`src/rtl/reaction_round_sequencer.sv`:
```
// Purpose : session/round sequencer for the reaction timer (delay, timing, false start, best time).
// Latency : every transition and captured value is registered; it shows one CLK after the qualifying input.
// Backpr. : none; btn_press/tick_1k are single-cycle pulses, ignored in states that do not use them.
//
// Ports
//   CLK, RST               clock, synchronous active-high reset
//   tick_1k, btn_press     1 kHz enable pulse, debounced press pulse
//   rand_val, bcd_time     LFSR value (sampled on entering DELAY), live BCD counter value
//   cnt_go, cnt_clear      BCD counter control
//   stim_led               "react now" indicator
//   state_o, round_o       current state code and round number (0 in IDLE)
//   last_time, best_time   last captured round time and session best (BCD)
//   false_start, miss      in FALSE state / last round ended by timeout
module reaction_round_sequencer #(
   parameter int unsigned BASE_DELAY_MS = 500,
   parameter int unsigned ROUNDS        = 3,
   parameter logic [15:0] TIMEOUT_BCD   = 16'h9999
) (
   input  logic        CLK,
   input  logic        RST,
   input  logic        tick_1k,
   input  logic        btn_press,
   input  logic [7:0]  rand_val,
   input  logic [15:0] bcd_time,
   output logic        cnt_go,
   output logic        cnt_clear,
   output logic        stim_led,
   output logic [2:0]  state_o,
   output logic [3:0]  round_o,
   output logic [15:0] last_time,
   output logic [15:0] best_time,
   output logic        false_start,
   output logic        miss
);

   typedef enum logic [2:0] {
      S_IDLE    = 3'd0,
      S_DELAY   = 3'd1,
      S_TIMING  = 3'd2,
      S_RESULT  = 3'd3,
      S_FALSE   = 3'd4,
      S_SUMMARY = 3'd5
   } state_t;

   localparam logic [15:0] BEST_INIT = 16'h9999;
   localparam logic [9:0]  BASE_W    = 10'(BASE_DELAY_MS);
   localparam logic [3:0]  ROUNDS_W  = 4'(ROUNDS);

   state_t      state_q, state_d;
   logic [3:0]  round_q, round_d;
   logic [15:0] last_q, last_d;
   logic [15:0] best_q, best_d;
   logic        miss_q, miss_d;
   logic [9:0]  dly_q, dly_d;
   logic [9:0]  dly_load;

   // Delay reload value used on every entry into DELAY.
   assign dly_load = BASE_W + {2'b00, rand_val};

   always_ff @(posedge CLK) begin
      if (RST) begin
         state_q <= S_IDLE;
         round_q <= 4'd0;
         last_q  <= 16'h0000;
         best_q  <= BEST_INIT;
         miss_q  <= 1'b0;
         dly_q   <= 10'd0;
      end else begin
         state_q <= state_d;
         round_q <= round_d;
         last_q  <= last_d;
         best_q  <= best_d;
         miss_q  <= miss_d;
         dly_q   <= dly_d;
      end
   end

   always_comb begin
      state_d = state_q;
      round_d = round_q;
      last_d  = last_q;
      best_d  = best_q;
      miss_d  = miss_q;
      dly_d   = dly_q;
      case (state_q)
         S_IDLE: begin
            if (btn_press) begin
               state_d = S_DELAY;
               round_d = 4'd1;
               best_d  = BEST_INIT;
               miss_d  = 1'b0;
               dly_d   = dly_load;
            end
         end
         S_DELAY: begin
            // A press beats an expiry tick arriving in the same cycle.
            if (btn_press) begin
               state_d = S_FALSE;
            end else if (tick_1k) begin
               // <=1 rather than ==1 so a zero load cannot wrap the counter.
               if (dly_q <= 10'd1) begin
                  state_d = S_TIMING;
                  dly_d   = 10'd0;
               end else begin
                  dly_d   = dly_q - 10'd1;
               end
            end
         end
         S_TIMING: begin
            // A press coinciding with the timeout value is still a valid press.
            if (btn_press) begin
               state_d = S_RESULT;
               last_d  = bcd_time;
               miss_d  = 1'b0;
               if (bcd_time < best_q) begin
                  best_d = bcd_time;
               end
            end else if (bcd_time == TIMEOUT_BCD) begin
               state_d = S_RESULT;
               last_d  = TIMEOUT_BCD;
               miss_d  = 1'b1;
            end
         end
         S_RESULT: begin
            if (btn_press) begin
               if (round_q < ROUNDS_W) begin
                  state_d = S_DELAY;
                  round_d = round_q + 4'd1;
                  dly_d   = dly_load;
               end else begin
                  state_d = S_SUMMARY;
               end
            end
         end
         S_FALSE: begin
            // Retry the same round with a freshly sampled delay.
            if (btn_press) begin
               state_d = S_DELAY;
               dly_d   = dly_load;
            end
         end
         S_SUMMARY: begin
            if (btn_press) begin
               state_d = S_IDLE;
               round_d = 4'd0;
            end
         end
         default: begin
            state_d = S_IDLE;
         end
      endcase
   end

   assign state_o     = state_q;
   assign round_o     = round_q;
   assign last_time   = last_q;
   assign best_time   = best_q;
   assign miss        = miss_q;
   assign cnt_clear   = (state_q == S_IDLE) || (state_q == S_DELAY) || (state_q == S_FALSE);
   assign cnt_go      = (state_q == S_TIMING);
   assign stim_led    = (state_q == S_TIMING);
   assign false_start = (state_q == S_FALSE);

endmodule
```
`config.mk`:
```
export PLATFORM = ihp-sg13g2
export DESIGN_NAME = reaction_round_sequencer
export DESIGN_NICKNAME = d
export VERILOG_FILES = /design/src/rtl/reaction_round_sequencer.sv
export SDC_FILE = /design/constraint.sdc
export NUM_CORES = 1
export LEC_CHECK = 0
export BUFFER_PORTS_ARGS = -buffer_cell sg13g2_buf_2
export CAP_MARGIN = 20
export CORE_MARGIN = 22
export CORE_UTILIZATION = 61
export CTS_BUF_LIST = sg13g2_buf_8
export CTS_CLUSTER_DIAMETER = 50
export DETAILED_ROUTE_END_ITERATION = 10
export HOLD_SLACK_MARGIN = 0.12
export PLACE_DENSITY = 0.89
export SLEW_MARGIN = 20
export SYNTH_ARGS = -nofsm -noshare
export SYNTH_HDL_FRONTEND = slang
export SYNTH_SLANG_ARGS = --single-unit
```
`constraint.sdc`:
```
create_clock -name CLK -period 1.8 [get_ports CLK]
set_input_delay 0.09 -clock CLK [delete_from_list [all_inputs] [get_ports CLK]]
set_output_delay 0.09 -clock CLK [all_outputs]
set_load 0.01 [all_outputs]
```
# Word-level counts from Yosys, hierarchy flattened
# Index checks and enable logic that the tools add are counted.
dict set report word_totals {
  reg_bits 50
  latchBits 0
  ram_bits 0
  rom_bits 0
  input_bits 28
  word_cells 76
  memories 0
}
dict set report op_classes {
  addsub 3
  n_mul 0
  div_mod_pow 0
  n_lt_le_gt_ge 3
  eq_ne 18
  shifts 0
  n_mux 32
  n_bitwise 0
  n_reduce_logical 14
}
# op count
set ops {}
lappend ops {{2-to-1 mux 16 bit} 5}
lappend ops {{2-to-1 mux 10 bit} 6}
lappend ops {{one-hot mux 16 bit (2 select lines)} 1}
lappend ops {{one-hot mux 10 bit (3 select lines)} 1}
lappend ops {{2-to-1 mux 3 bit} 9}
lappend ops {{== test 16 bit (second input constant)} 1}
lappend ops {{less-than comparator 16 bit} 1}
lappend ops {{2-to-1 mux 4 bit} 4}
lappend ops {{one-hot mux 3 bit (5 select lines)} 1}
lappend ops {{inequality test 2 bit (second input constant)} 7}
lappend ops {{one-hot mux 4 bit (3 select lines)} 1}
lappend ops {{AND reduction 6 bit} 2}
lappend ops {{adder 9 x 8 -> 10 bit (first input constant)} 1}
lappend ops {{<= comparator 10 x 1 -> 1 bit (second input constant)} 1}
lappend ops {{subtractor 10 x 1 -> 10 bit (second input constant)} 1}
lappend ops {{== test 3 x 2 -> 1 bit (second input constant)} 2}
lappend ops {{== test 3 bit (second input constant)} 2}
lappend ops {{inequality test 3 bit (second input constant)} 2}
lappend ops {{nonzero test 3 bit} 2}
lappend ops {{AND reduction 5 bit} 1}
lappend ops {{adder 4 x 1 -> 4 bit (second input constant)} 1}
lappend ops {{less-than comparator 4 x 2 -> 1 bit (second input constant)} 1}
lappend ops {{inequality test 2 x 1 -> 1 bit (second input constant)} 2}
lappend ops {{AND reduction 4 bit} 1}
lappend ops {{10 further kinds} 14}

# Depth between registers and ports, before layout
# Gate-level depths: netlist (run 1).
dict set report depth {
  word_depth 5
  mapped_depth 10
  ltp_nobuf 7
}

# Worst setup path after synthesis (run 1)
# Ideal clock, no wire load.
dict set report synth_timing {
  path_type {reg2reg}
  start {register best_q[0] (netlist: best_time[0])}
  end {register best_q[10] (netlist: best_time[10])}
  setup_ns 0.122
  t_arrival_ns 1.118
  slack_ns 0.560
  path_stages_with_launch 10
  path_buffers 2
  cell_sequence {dfrbpq_1 -> nor2b_1 -> o21ai_1 -> a21oi_1 -> o21ai_1 -> nand4_1 -> a22oi_1 -> buf_4 -> buf_16 -> mux2_1}
}
dict set report synth_via {
  elab_chain_cells 3
}
# item line
set synth_lines {}
lappend synth_lines {{start, declared} 52} ;# logic [15:0] best_q, best_d;
lappend synth_lines {{start signal, assigned} 72} ;# best_q <= best_d;
lappend synth_lines {{less-than comparator 16 bit} 115} ;# if (bcd_time < best_q) begin
lappend synth_lines {{inequality test 2 x 1 -> 1 bit (no line)} --}
lappend synth_lines {{AND reduction 4 bit (no line)} --}
# No other way between the ends.
# A chain may end at the register's enable or synchronous reset.

# Worst setup path in the final report (run 1)
dict set report layout_timing {
  start {register best_q[0] (netlist: best_time[0])}
  end {register best_q[0] (netlist: best_time[0])}
}
# The elaborated chain is that of the path after synthesis.

==> run metrics, run 1 <==
CTS tree=built; Std-Cell Rows=24; setup bufs post-CTS=0; starting density of the core=63.5%; slew margin rel.=89.0%; max-slew violation count=0; fmax=602 MHz; max cap viols=0; Area Overhead vs Synth=22.0%; Die X=138 µm; Pleak=156 nW; initial antenna violation count=0; per-cell routed wire length=24.4 µm; clock sink count=50; fin crit share=92.3%; vias in the first global route=2873; Final Net Count=519; Overall Global Routing Usage=8.60%; CP max FO=8; Crit path arrival time=1720 ps; Syn Area/Cell=15.1 µm²; Final min period=1660 ps; # Taps=0; RSZ-0062 raised after global routing=no; Combinational Power Share=16.7%; critical path's largest stage delay=290 ps; Int Power=0.00212 W; Post-Syn Instances=358; Routed WL=12100 µm; worst IR drop on VDD=5.10 mV; Final Util=77.5%; max-fanout violation count=0; Yosys warnings=1; Switching Fraction=21.6%; GRT Residual Overflow=0; footprint of the multi-input gates=2590 µm²; Reg area=2450 µm²; core area=8530 µm²; DR vias/cell=5.88; clock buffer depth=2; switching power=0.000582 W; DR vias=2910; PwrDens=408 nW/µm²; Ant. Diodes=0; DRT Pass-1 Iters=5; DRC Markers=0; clk slew on worst S/H paths=30 ps; critical path endpoint category=flip-flop; Placer Congestion=0.545; clock share of power=24.5%; port bufs=71; Fin Setup TNS=0 ps; Hold Vio Cnt, Final=0; Routed Antenna Nets=0; clk_skew=5.29 ps; slowest CP cell=buf_1; worst skew pair latency=170 ps; crit-path cells=nor2b_1 -> o21ai_1 -> a21oi_1 -> o21ai_1 -> nand4_1 -> a22oi_1 -> buf_1 -> mux2_1; endpoints failing setup=0; layout cell share with drive strength beyond 1=18.2%; dpl hpwl=9730 µm; Post-CTS Hold Buffers=0; post-synthesis cell area=5420 µm²; worst hold margin=133 ps; initial DRC count=237; #FFs+latches synth=50; most used cell, CP=o21ai_1; largest net degree at the start of global routing=9; Synth Flop Type=dfrbpq_1; internal reg-to-reg setup slack=140 ps; fillers=381; Post-CTS Resized=0; CTS root buf=buf_8; first-pass GRT wire length=18700 µm; Worst Path Required=1850 ps; Seq/Total Area, Yosys=45.2%; Seq pwr share=58.8%; die area=19100 µm²; status=finished clean; Slew @ Worst Pin=275 ps; total CTS buffers=9; CTS H-Tree Depth=3; I/O pins=72; critical path class=reg2reg; startpoint types=flip-flop; Worst Hold Class=in2reg; die height=138 µm; Netlist cell types=36
[registers in the layout, indices dropped and copies added (netlist names)]
signal     flops
best_time     16
last_time     16
dly_q         10
round_o        4
state_o        3
miss           1
[power groups by stage]
stage	Sequential [W]	Clock [W]	Combinational, W
after detailed placement	0.00160	0	0.000441
final	0.00159	0.000660	0.000450
after CTS	0.00159	0.000667	0.000444
after global placement	0.00160	0	0.000425
after global routing	0.00159	0.000706	0.000495
after floorplan	0.00160	0	0.000331
[layout by cell type, fill, tap and decap left out, types with 4 or more instances in the layout]
cell,n
nor2b_1,22
buf_1,21
nor4_1,10
dfrbpq_1,50
inv_1,34
a221oi_1,9
a22oi_1,19
or2_1,8
nand2_1,26
mux2_1,16
a21oi_1,21
nor3_1,7
nand3_1,4
tiehi,50
and2_1,13
buf_8,9
buf_2,71
a21o_1,6
o21ai_1,26
nand2b_1,16
nor2_1,36
[routing by layer]
layer   global-route usage [%]  up-vias  wire [µm]
Metal5                       0        -          0
Metal4                   0.292        0        712
Metal3                    12.6      160       5200
Metal2                    22.8     1267       6150
Metal1                       -     1483          -
[cells in the mapped netlist (4+ instances only)]
master | number | share of area, %
nand2b_1 | 16 | 2.7
or2_1 | 8 | 1.3
dfrbpq_1 | 50 | 45
o21ai_1 | 26 | 4.4
a21o_1 | 6 | 1.4
nor2_1 | 36 | 4.8
mux2_1 | 16 | 5.4
nand2_1 | 26 | 3.5
and2_1 | 13 | 2.2
nor3_1 | 7 | 1.2
a221oi_1 | 9 | 2.4
buf_1 | 12 | 1.6
nand3_1 | 4 | 0.67
buf_2 | 4 | 0.67
inv_1 | 28 | 2.8
nor4_1 | 10 | 2.0
a22oi_1 | 19 | 3.8
a21oi_1 | 21 | 3.5
nor2b_1 | 22 | 3.7
[metrics by stage]
stage | area (µm²) | std cells | total power (W) | worst slack (ps)
CTS | 6610 | 495 | 0.00270 | 170
global route | 6610 | 495 | 0.00279 | 44.4
detailed placement | 6370 | 480 | 0.00204 | 191
floorplan | 5780 | 407 | 0.00193 | 560
finish | 6610 | 495 | 0.00270 | 139
global placement | 6370 | 480 | 0.00202 | 307
[final cells by class]
| cell class | instances | area share [%] |
|---|---|---|
| Clock buffer | 9 | 3.21 |
| Clock inverter | 6 | 0.494 |
| Inverter | 30 | 2.52 |
| Multi-Input combinational cell | 258 | 39.2 |
| Sequential cell | 50 | 37.0 |
| Tie cell | 50 | 5.49 |
| Timing Repair Buffer | 92 | 12.0 |
[critical path: cells and delay by family (launching register included)]
family	cells	cell delay, ps
AND/OR/NAND/NOR	2	220
buffers and inverters	1	290
flip-flops	1	200
AO/OA/AOI/OAI	4	600
multiplexers	1	230
[logic make-up (layout without fill, tap and decap cells)]
group / count (synthesis) / after routing / synth area share, %
and+or+nand+nor: 156 / 156 / 25.6
AOI/OAI and AO/OA: 82 / 82 / 15.8
xor gates and xnor gates: 4 / 4 / 1.07
other: 1 / 50 / 0.134
buffers and inverters: 49 / 137 / 6.90
DFF: 50 / 50 / 45.2
muxes: 16 / 16 / 5.36
[path summary, 6_finish.rpt]
kind / start / endpoint / depth (start not counted)
hold / removal: tick_1k / state_o[1]$_SDFFE_PP0P_ / 3
hold reg to reg: miss$_SDFFE_PP0P_ / miss$_SDFFE_PP0P_ / 2
setup / recovery: best_time[0]$_SDFFE_PP1P_ / best_time[0]$_SDFFE_PP1P_ / 8
setup reg to reg: best_time[0]$_SDFFE_PP1P_ / best_time[0]$_SDFFE_PP1P_ / 8
(Power assumes the default switching activity.)
==> inputs of run 2 (changes only) <==
- CELL_PAD_IN_SITES_DETAIL_PLACEMENT: unset -> 1
- CELL_PAD_IN_SITES_GLOBAL_PLACEMENT: unset -> 1
- CORE_UTILIZATION: 61 -> 47
- PLACE_DENSITY: 0.89 -> 0.88
==> run metrics, run 2 (synthesis gave the netlist of run 1 again) <==
setup bufs post-CTS=0 (unchanged); initial antenna violation count=0 (unchanged); fin crit share=89.6% (-2.7 points); die area=22900 µm² (+20%); largest net degree at the start of global routing=9 (unchanged); Post-CTS Hold Buffers=1 (+1); Worst Path Required=1860 ps (about the same); Routed Antenna Nets=0 (unchanged); max-fanout violation count=0 (unchanged); most common cell after layout, fill and taps aside=buf_2; clock sink count=50 (unchanged); Hold Vio Cnt, Final=0 (unchanged); fmax=620 MHz (+3.0%); Final min period=1610 ps (-47.9 ps); DR vias/cell=5.71 (-2.9%); critical path endpoint category=flip-flop; worst IR drop on VDD=3.49 mV (-32%); CTS H-Tree Depth=3 (unchanged); Ant. Diodes=0 (unchanged); die height=151 µm (+9.5%); starting density of the core=47.9% (-16 points); Combinational Power Share=16.9% (+0.2 points); layout cell share with drive strength beyond 1=18.7% (+0.53 points); Seq pwr share=58.4% (-0.4 points); RSZ-0062 raised after global routing=no; switching power=0.000598 W (+2.7%); total CTS buffers=9 (unchanged); initial DRC count=142 (-40%); Post-CTS Resized=0 (unchanged); max cap viols=0 (unchanged); Switching Fraction=22.0% (+0.43 points); Placer Congestion=0.525 (-3.7%); Fin Setup TNS=0 ps (unchanged); Area Overhead vs Synth=22.5%; PwrDens=409 nW/µm² (+0.27%); Final Util=58.6% (-19 points); I/O pins=72 (unchanged); DRC Markers=0 (unchanged); Slew @ Worst Pin=303 ps (+27.9 ps); per-cell routed wire length=26.1 µm (+7.3%); DRT Pass-1 Iters=4 (-1); worst hold margin=130 ps (-3.97 ps); clock share of power=24.7% (+0.2 points); clock buffer depth=2 (unchanged); CTS root buf=buf_8; Std-Cell Rows=28 (+17%); Die X=151 µm (+9.5%); startpoint types=flip-flop; Crit path arrival time=1670 ps (-50 ps); first-pass GRT wire length=20300 µm (+8.4%); Overall Global Routing Usage=7.69% (-0.91 points); Int Power=0.00212 W (+0.15%); endpoints failing setup=0 (unchanged); worst skew pair latency=180 ps (about the same); clk slew on worst S/H paths=30 ps (about the same); CP max FO=7 (-1); GRT Residual Overflow=0 (unchanged); # Taps=0 (unchanged); vias in the first global route=2979 (+3.7%); fillers=837 (+120%); dpl hpwl=10400 µm (+6.7%); Routed WL=13000 µm (+7.7%); Worst Slack Setup Final=187 ps (+47.9 ps); critical path class=reg2reg; DP Worst Slack=201 ps (+9.14 ps); Worst Hold Class=in2reg; CTS tree=built; Final Net Count=521 (+0.39%); core area=11300 µm² (+33%); Pleak=267 nW (+71%); slew margin rel.=87.9% (-1.1 points); clk_skew=2.81 ps (-2.48 ps); max-slew violation count=0 (unchanged); commonest non-fill, non-tap cells in the layout=buf_2 (74), dfrbpq_1 (50), tiehi (50); DR vias=2838 (-2.5%); status=finished clean; port bufs=71 (unchanged)
run 2: changes by cell type in the layout (fill, tap and decap cells not counted):
cell	change
buf_2	+3
buf_1	-2
dlygate4sd3_1	+1
run 2: final timing paths:
check	slack [ps]	depth (start not counted)	startpoint	to
worst min-delay path	130	3	bcd_time[11]	last_time[11]$_SDFFE_PP0P_
worst min register to register	310	2	last_time[8]$_SDFFE_PP0P_	last_time[8]$_SDFFE_PP0P_
worst max register to register	190	6	best_time[10]$_SDFFE_PP0P_	best_time[10]$_SDFFE_PP0P_
worst max-delay path	190	6	best_time[10]$_SDFFE_PP0P_	best_time[10]$_SDFFE_PP0P_
run 2: through the flow:
step / cell area [µm²] / total power, W / cells
after CTS: 6640 / 0.00273 / 497
after global placement: 6380 / 0.00204 / 481
after floorplan: 5780 / 0.00193 / 407
final: 6640 / 0.00272 / 497
after global routing: 6640 / 0.00284 / 497
after detailed placement: 6380 / 0.00205 / 481
run 2: routing by layer:
metal	share of wire, %	routed length [µm]	vias to the layer above	global-route usage [%]
Metal3	42	5490	46	11.2
Metal5	0	0	-	0
Metal1	-	-	1491	-
Metal4	1.9	244	0	0
Metal2	56	7250	1301	20.8
run 2: layout make-up:
cell class                 count  area, µm²  area share (%)
clock buffer                   9        212            3.20
clock inverter                 6       32.7           0.492
inverter                      30        167            2.51
multi-input combinational    258       2590            39.0
sequential                    50       2450            36.9
tie                           50        363            5.46
timing repair buffer          94        826            12.4
run 2: worst max-delay path, stage by stage (launching register included):
cell and delay, ps:
dfrbpq_1 210, xor2_1 120, nor4_1 280, nand4_1 190, a22oi_1 280, buf_2 230, mux2_1 190
run 2: power groups by stage:
stage / combinational (W) / clock (W) / sequential (W)
after CTS: 0.000458 / 0.000690 / 0.00159
after floorplan: 0.000331 / 0 / 0.00160
final: 0.000458 / 0.000671 / 0.00159
after detailed placement: 0.000452 / 0 / 0.00160
after global placement: 0.000438 / 0 / 0.00160
after global routing: 0.000510 / 0.000734 / 0.00159
==> inputs of run 3 (changes only) <==
- ABC_AREA: unset -> 1
- CELL_PAD_IN_SITES_DETAIL_PLACEMENT: 1 -> 0
- CORE_UTILIZATION: 47 -> 46
- PLACE_DENSITY: 0.88 -> 0.89
==> run metrics, run 3 <==
Netlist cell types=28 (-22%); status=finished clean; RSZ-0062 raised after global routing=no; #FFs+latches synth=50 (unchanged); slew margin rel.=87.9% (about the same); clock buffer depth=2 (unchanged); worst IR drop on VDD=5.87 mV (+68%); critical path class=reg2reg; initial DRC count=193 (+36%); Seq/Total Area, Yosys=45.3% (+0.14 points); Final Net Count=566 (+8.6%); Slew @ Worst Pin=304 ps (+1.33 ps); max cap viols=0 (unchanged); initial antenna violation count=0 (unchanged); starting density of the core=47.3% (-0.57 points); Syn Area/Cell=13.5 µm² (-11%); I/O pins=72 (unchanged); Routed WL=11800 µm (-8.8%); clk_skew=2.84 ps (+0.0284 ps); Fin Setup TNS=0 ps (unchanged); clock share of power=15.7% (-9.0 points); share of the synthesized area in the top cell type=45.3% (+0.14 points); PwrDens=629 nW/µm² (+54%); Hold Vio Cnt, Final=0 (unchanged); Overall Global Routing Usage=6.94% (-0.75 points); largest net degree at the start of global routing=9 (unchanged); Final min period=1510 ps (-106 ps); Int Power=0.00286 W (+35%); first-pass GRT wire length=18700 µm (-8.2%); Std-Cell Rows=28 (unchanged); DRC Markers=0 (unchanged); vias in the first global route=2964 (-0.50%); top post-synthesis cells by count=nand2_1 (59), inv_1 (57), dfrbpq_1 (50); die area=23200 µm² (+1.3%); post-synthesis cell area=5410 µm² (-0.30%); critical path endpoint category=flip-flop; Placer Congestion=0.548 (+4.4%); startpoint types=flip-flop; clk slew on worst S/H paths=30 ps (about the same); largest cells by area after synthesis=dfrbpq_1 (45%), nand2_1 (7.9%), inv_1 (5.7%); DRT Pass-1 Iters=4 (unchanged); Area Overhead vs Synth=23.7%; Post-Syn Instances=400 (+12%); clock sink count=50 (unchanged); fmax=664 MHz (+7.0%); Cells on Worst Hold Path=3 (unchanged); core area=11400 µm² (+0.90%); max-slew violation count=0 (unchanged); switching power=0.00134 W (+120%); Worst Hold Class=in2reg; Crit path arrival time=1560 ps (-110 ps); per-cell routed wire length=21.8 µm (-16%); layout cell share with drive strength beyond 1=18.5% (-0.26 points); max-fanout violation count=0 (unchanged); Yosys top cell by area=dfrbpq_1; Worst R2R Path Depth=19 (+13); CTS tree=built; port bufs=71 (unchanged); Die X=152 µm (+0.66%); Worst Path Required=1850 ps (about the same); endpoints failing setup=0 (unchanged); CP max FO=7 (unchanged); # Taps=0 (unchanged); CTS H-Tree Depth=3 (unchanged); most common cell after layout, fill and taps aside=buf_2; GRT Residual Overflow=0 (unchanged); Switching Fraction=32.0% (+10 points); count leader, synth=nand2_1; Combinational Power Share=35.7% (+19 points); Seq pwr share=48.5% (-9.9 points); dpl hpwl=9710 µm (-6.5%); Ant. Diodes=0 (unchanged); worst skew pair latency=170 ps (about the same); Synth Flop Type=dfrbpq_1; DR vias=2902 (+2.3%); Pleak=317 nW (+19%); Finished Layout Cells=542 (+9.1%); DR vias/cell=5.35 (-6.2%); fillers=682 (-19%); CTS root buf=buf_8; commonest non-fill, non-tap cells in the layout=buf_2 (71), inv_1 (63), nand2_1 (59); Post-Place Cells=526 (+9.4%); die height=152 µm (+0.66%); Yosys warnings=1 (unchanged); fin crit share=83.7% (-5.9 points); total CTS buffers=9 (unchanged); Routed Antenna Nets=0 (unchanged)
==> run 3: final timing paths <==
kind / slack (ps) / from / end
setup / recovery: 290 / best_time[2]$_SDFFE_PP0P_ / best_time[13]$_SDFFE_PP0P_
setup reg to reg: 290 / best_time[2]$_SDFFE_PP0P_ / best_time[13]$_SDFFE_PP0P_
hold / removal: 150 / rand_val[1] / dly_q[1]$_SDFFE_PP0P_
hold reg to reg: 290 / last_time[8]$_SDFFE_PP0P_ / last_time[8]$_SDFFE_PP0P_
==> run 3: power by group through the flow <==
stage                     registers (W)  clock network (W)  logic (W)
after floorplan                 0.00205                  0    0.00103
after global placement          0.00205                  0    0.00148
after detailed placement        0.00205                  0    0.00150
after CTS                       0.00204           0.000684    0.00151
after global routing            0.00206           0.000723    0.00169
final                           0.00204           0.000662    0.00150
==> run 3: cells by family after synthesis <==
family | count (synthesis) | synth area share, %
compound gates | 86 | 15.5
xor+xnor | 11 | 2.95
buf+inv | 79 | 9.17
simple gates | 173 | 26.9
other cells | 1 | 0.134
flops | 50 | 45.3
==> run 3: layer usage <==
| metal | vias to the layer above | wire length [µm] | GRT usage (%) |
|---|---|---|---|
| Metal3 | 43 | 5330 | 11.1 |
| Metal5 | - | 0 | 0 |
| Metal4 | 0 | 202 | 0 |
| Metal1 | 1575 | - | - |
| Metal2 | 1284 | 6310 | 17.4 |
==> run 3: what timing repair did <==
action,4_1_cts,5_1_grt
setup buffers,0,0
endpoints found under the hold margin,4,0
endpoints found under the setup margin,0,0
gates resized for setup,0,0
hold buffers,1,0
==> run 3: worst max-delay path, stage by stage, from the launching register on <==
cell	delay [ps]
dfrbpq_1	210
inv_2	40
nand2_1	70
nor2_1	90
nor2_2	50
nand2_1	40
nand2_1	50
nand2_1	40
nand2_1	70
nand2_2	40
nand2_2	40
nand2_2	30
nand2_1	60
nand2_2	40
nand2_2	90
buf_1	130
buf_1	140
nand3_1	60
nand2_1	50
nor2b_1	50
==> run 3: layout make-up <==
| cell class | count | area [µm²] | area share (%) |
|---|---|---|---|
| Multi-Input combinational cell | 270 | 2450 | 36.7 |
| Sequential cell | 50 | 2450 | 36.6 |
| Timing Repair Buffer | 93 | 813 | 12.2 |
| Tie cell | 50 | 363 | 5.43 |
| Inverter | 64 | 361 | 5.40 |
| Clock buffer | 9 | 212 | 3.18 |
| Clock inverter | 6 | 32.7 | 0.489 |
==> run 3: stage by stage <==
stage	total power [W]	util [%]	cell area, µm²	setup slack (ps)	hold WS (ps)
after CTS	0.00423	58.5	6680	310	130
final	0.00420	58.5	6680	293	148
after global routing	0.00447	58.5	6680	114	141
after detailed placement	0.00355	56.2	6420	326	258
after global placement	0.00353	56.2	6420	352	252
after floorplan	0.00308	-	5760	549	146
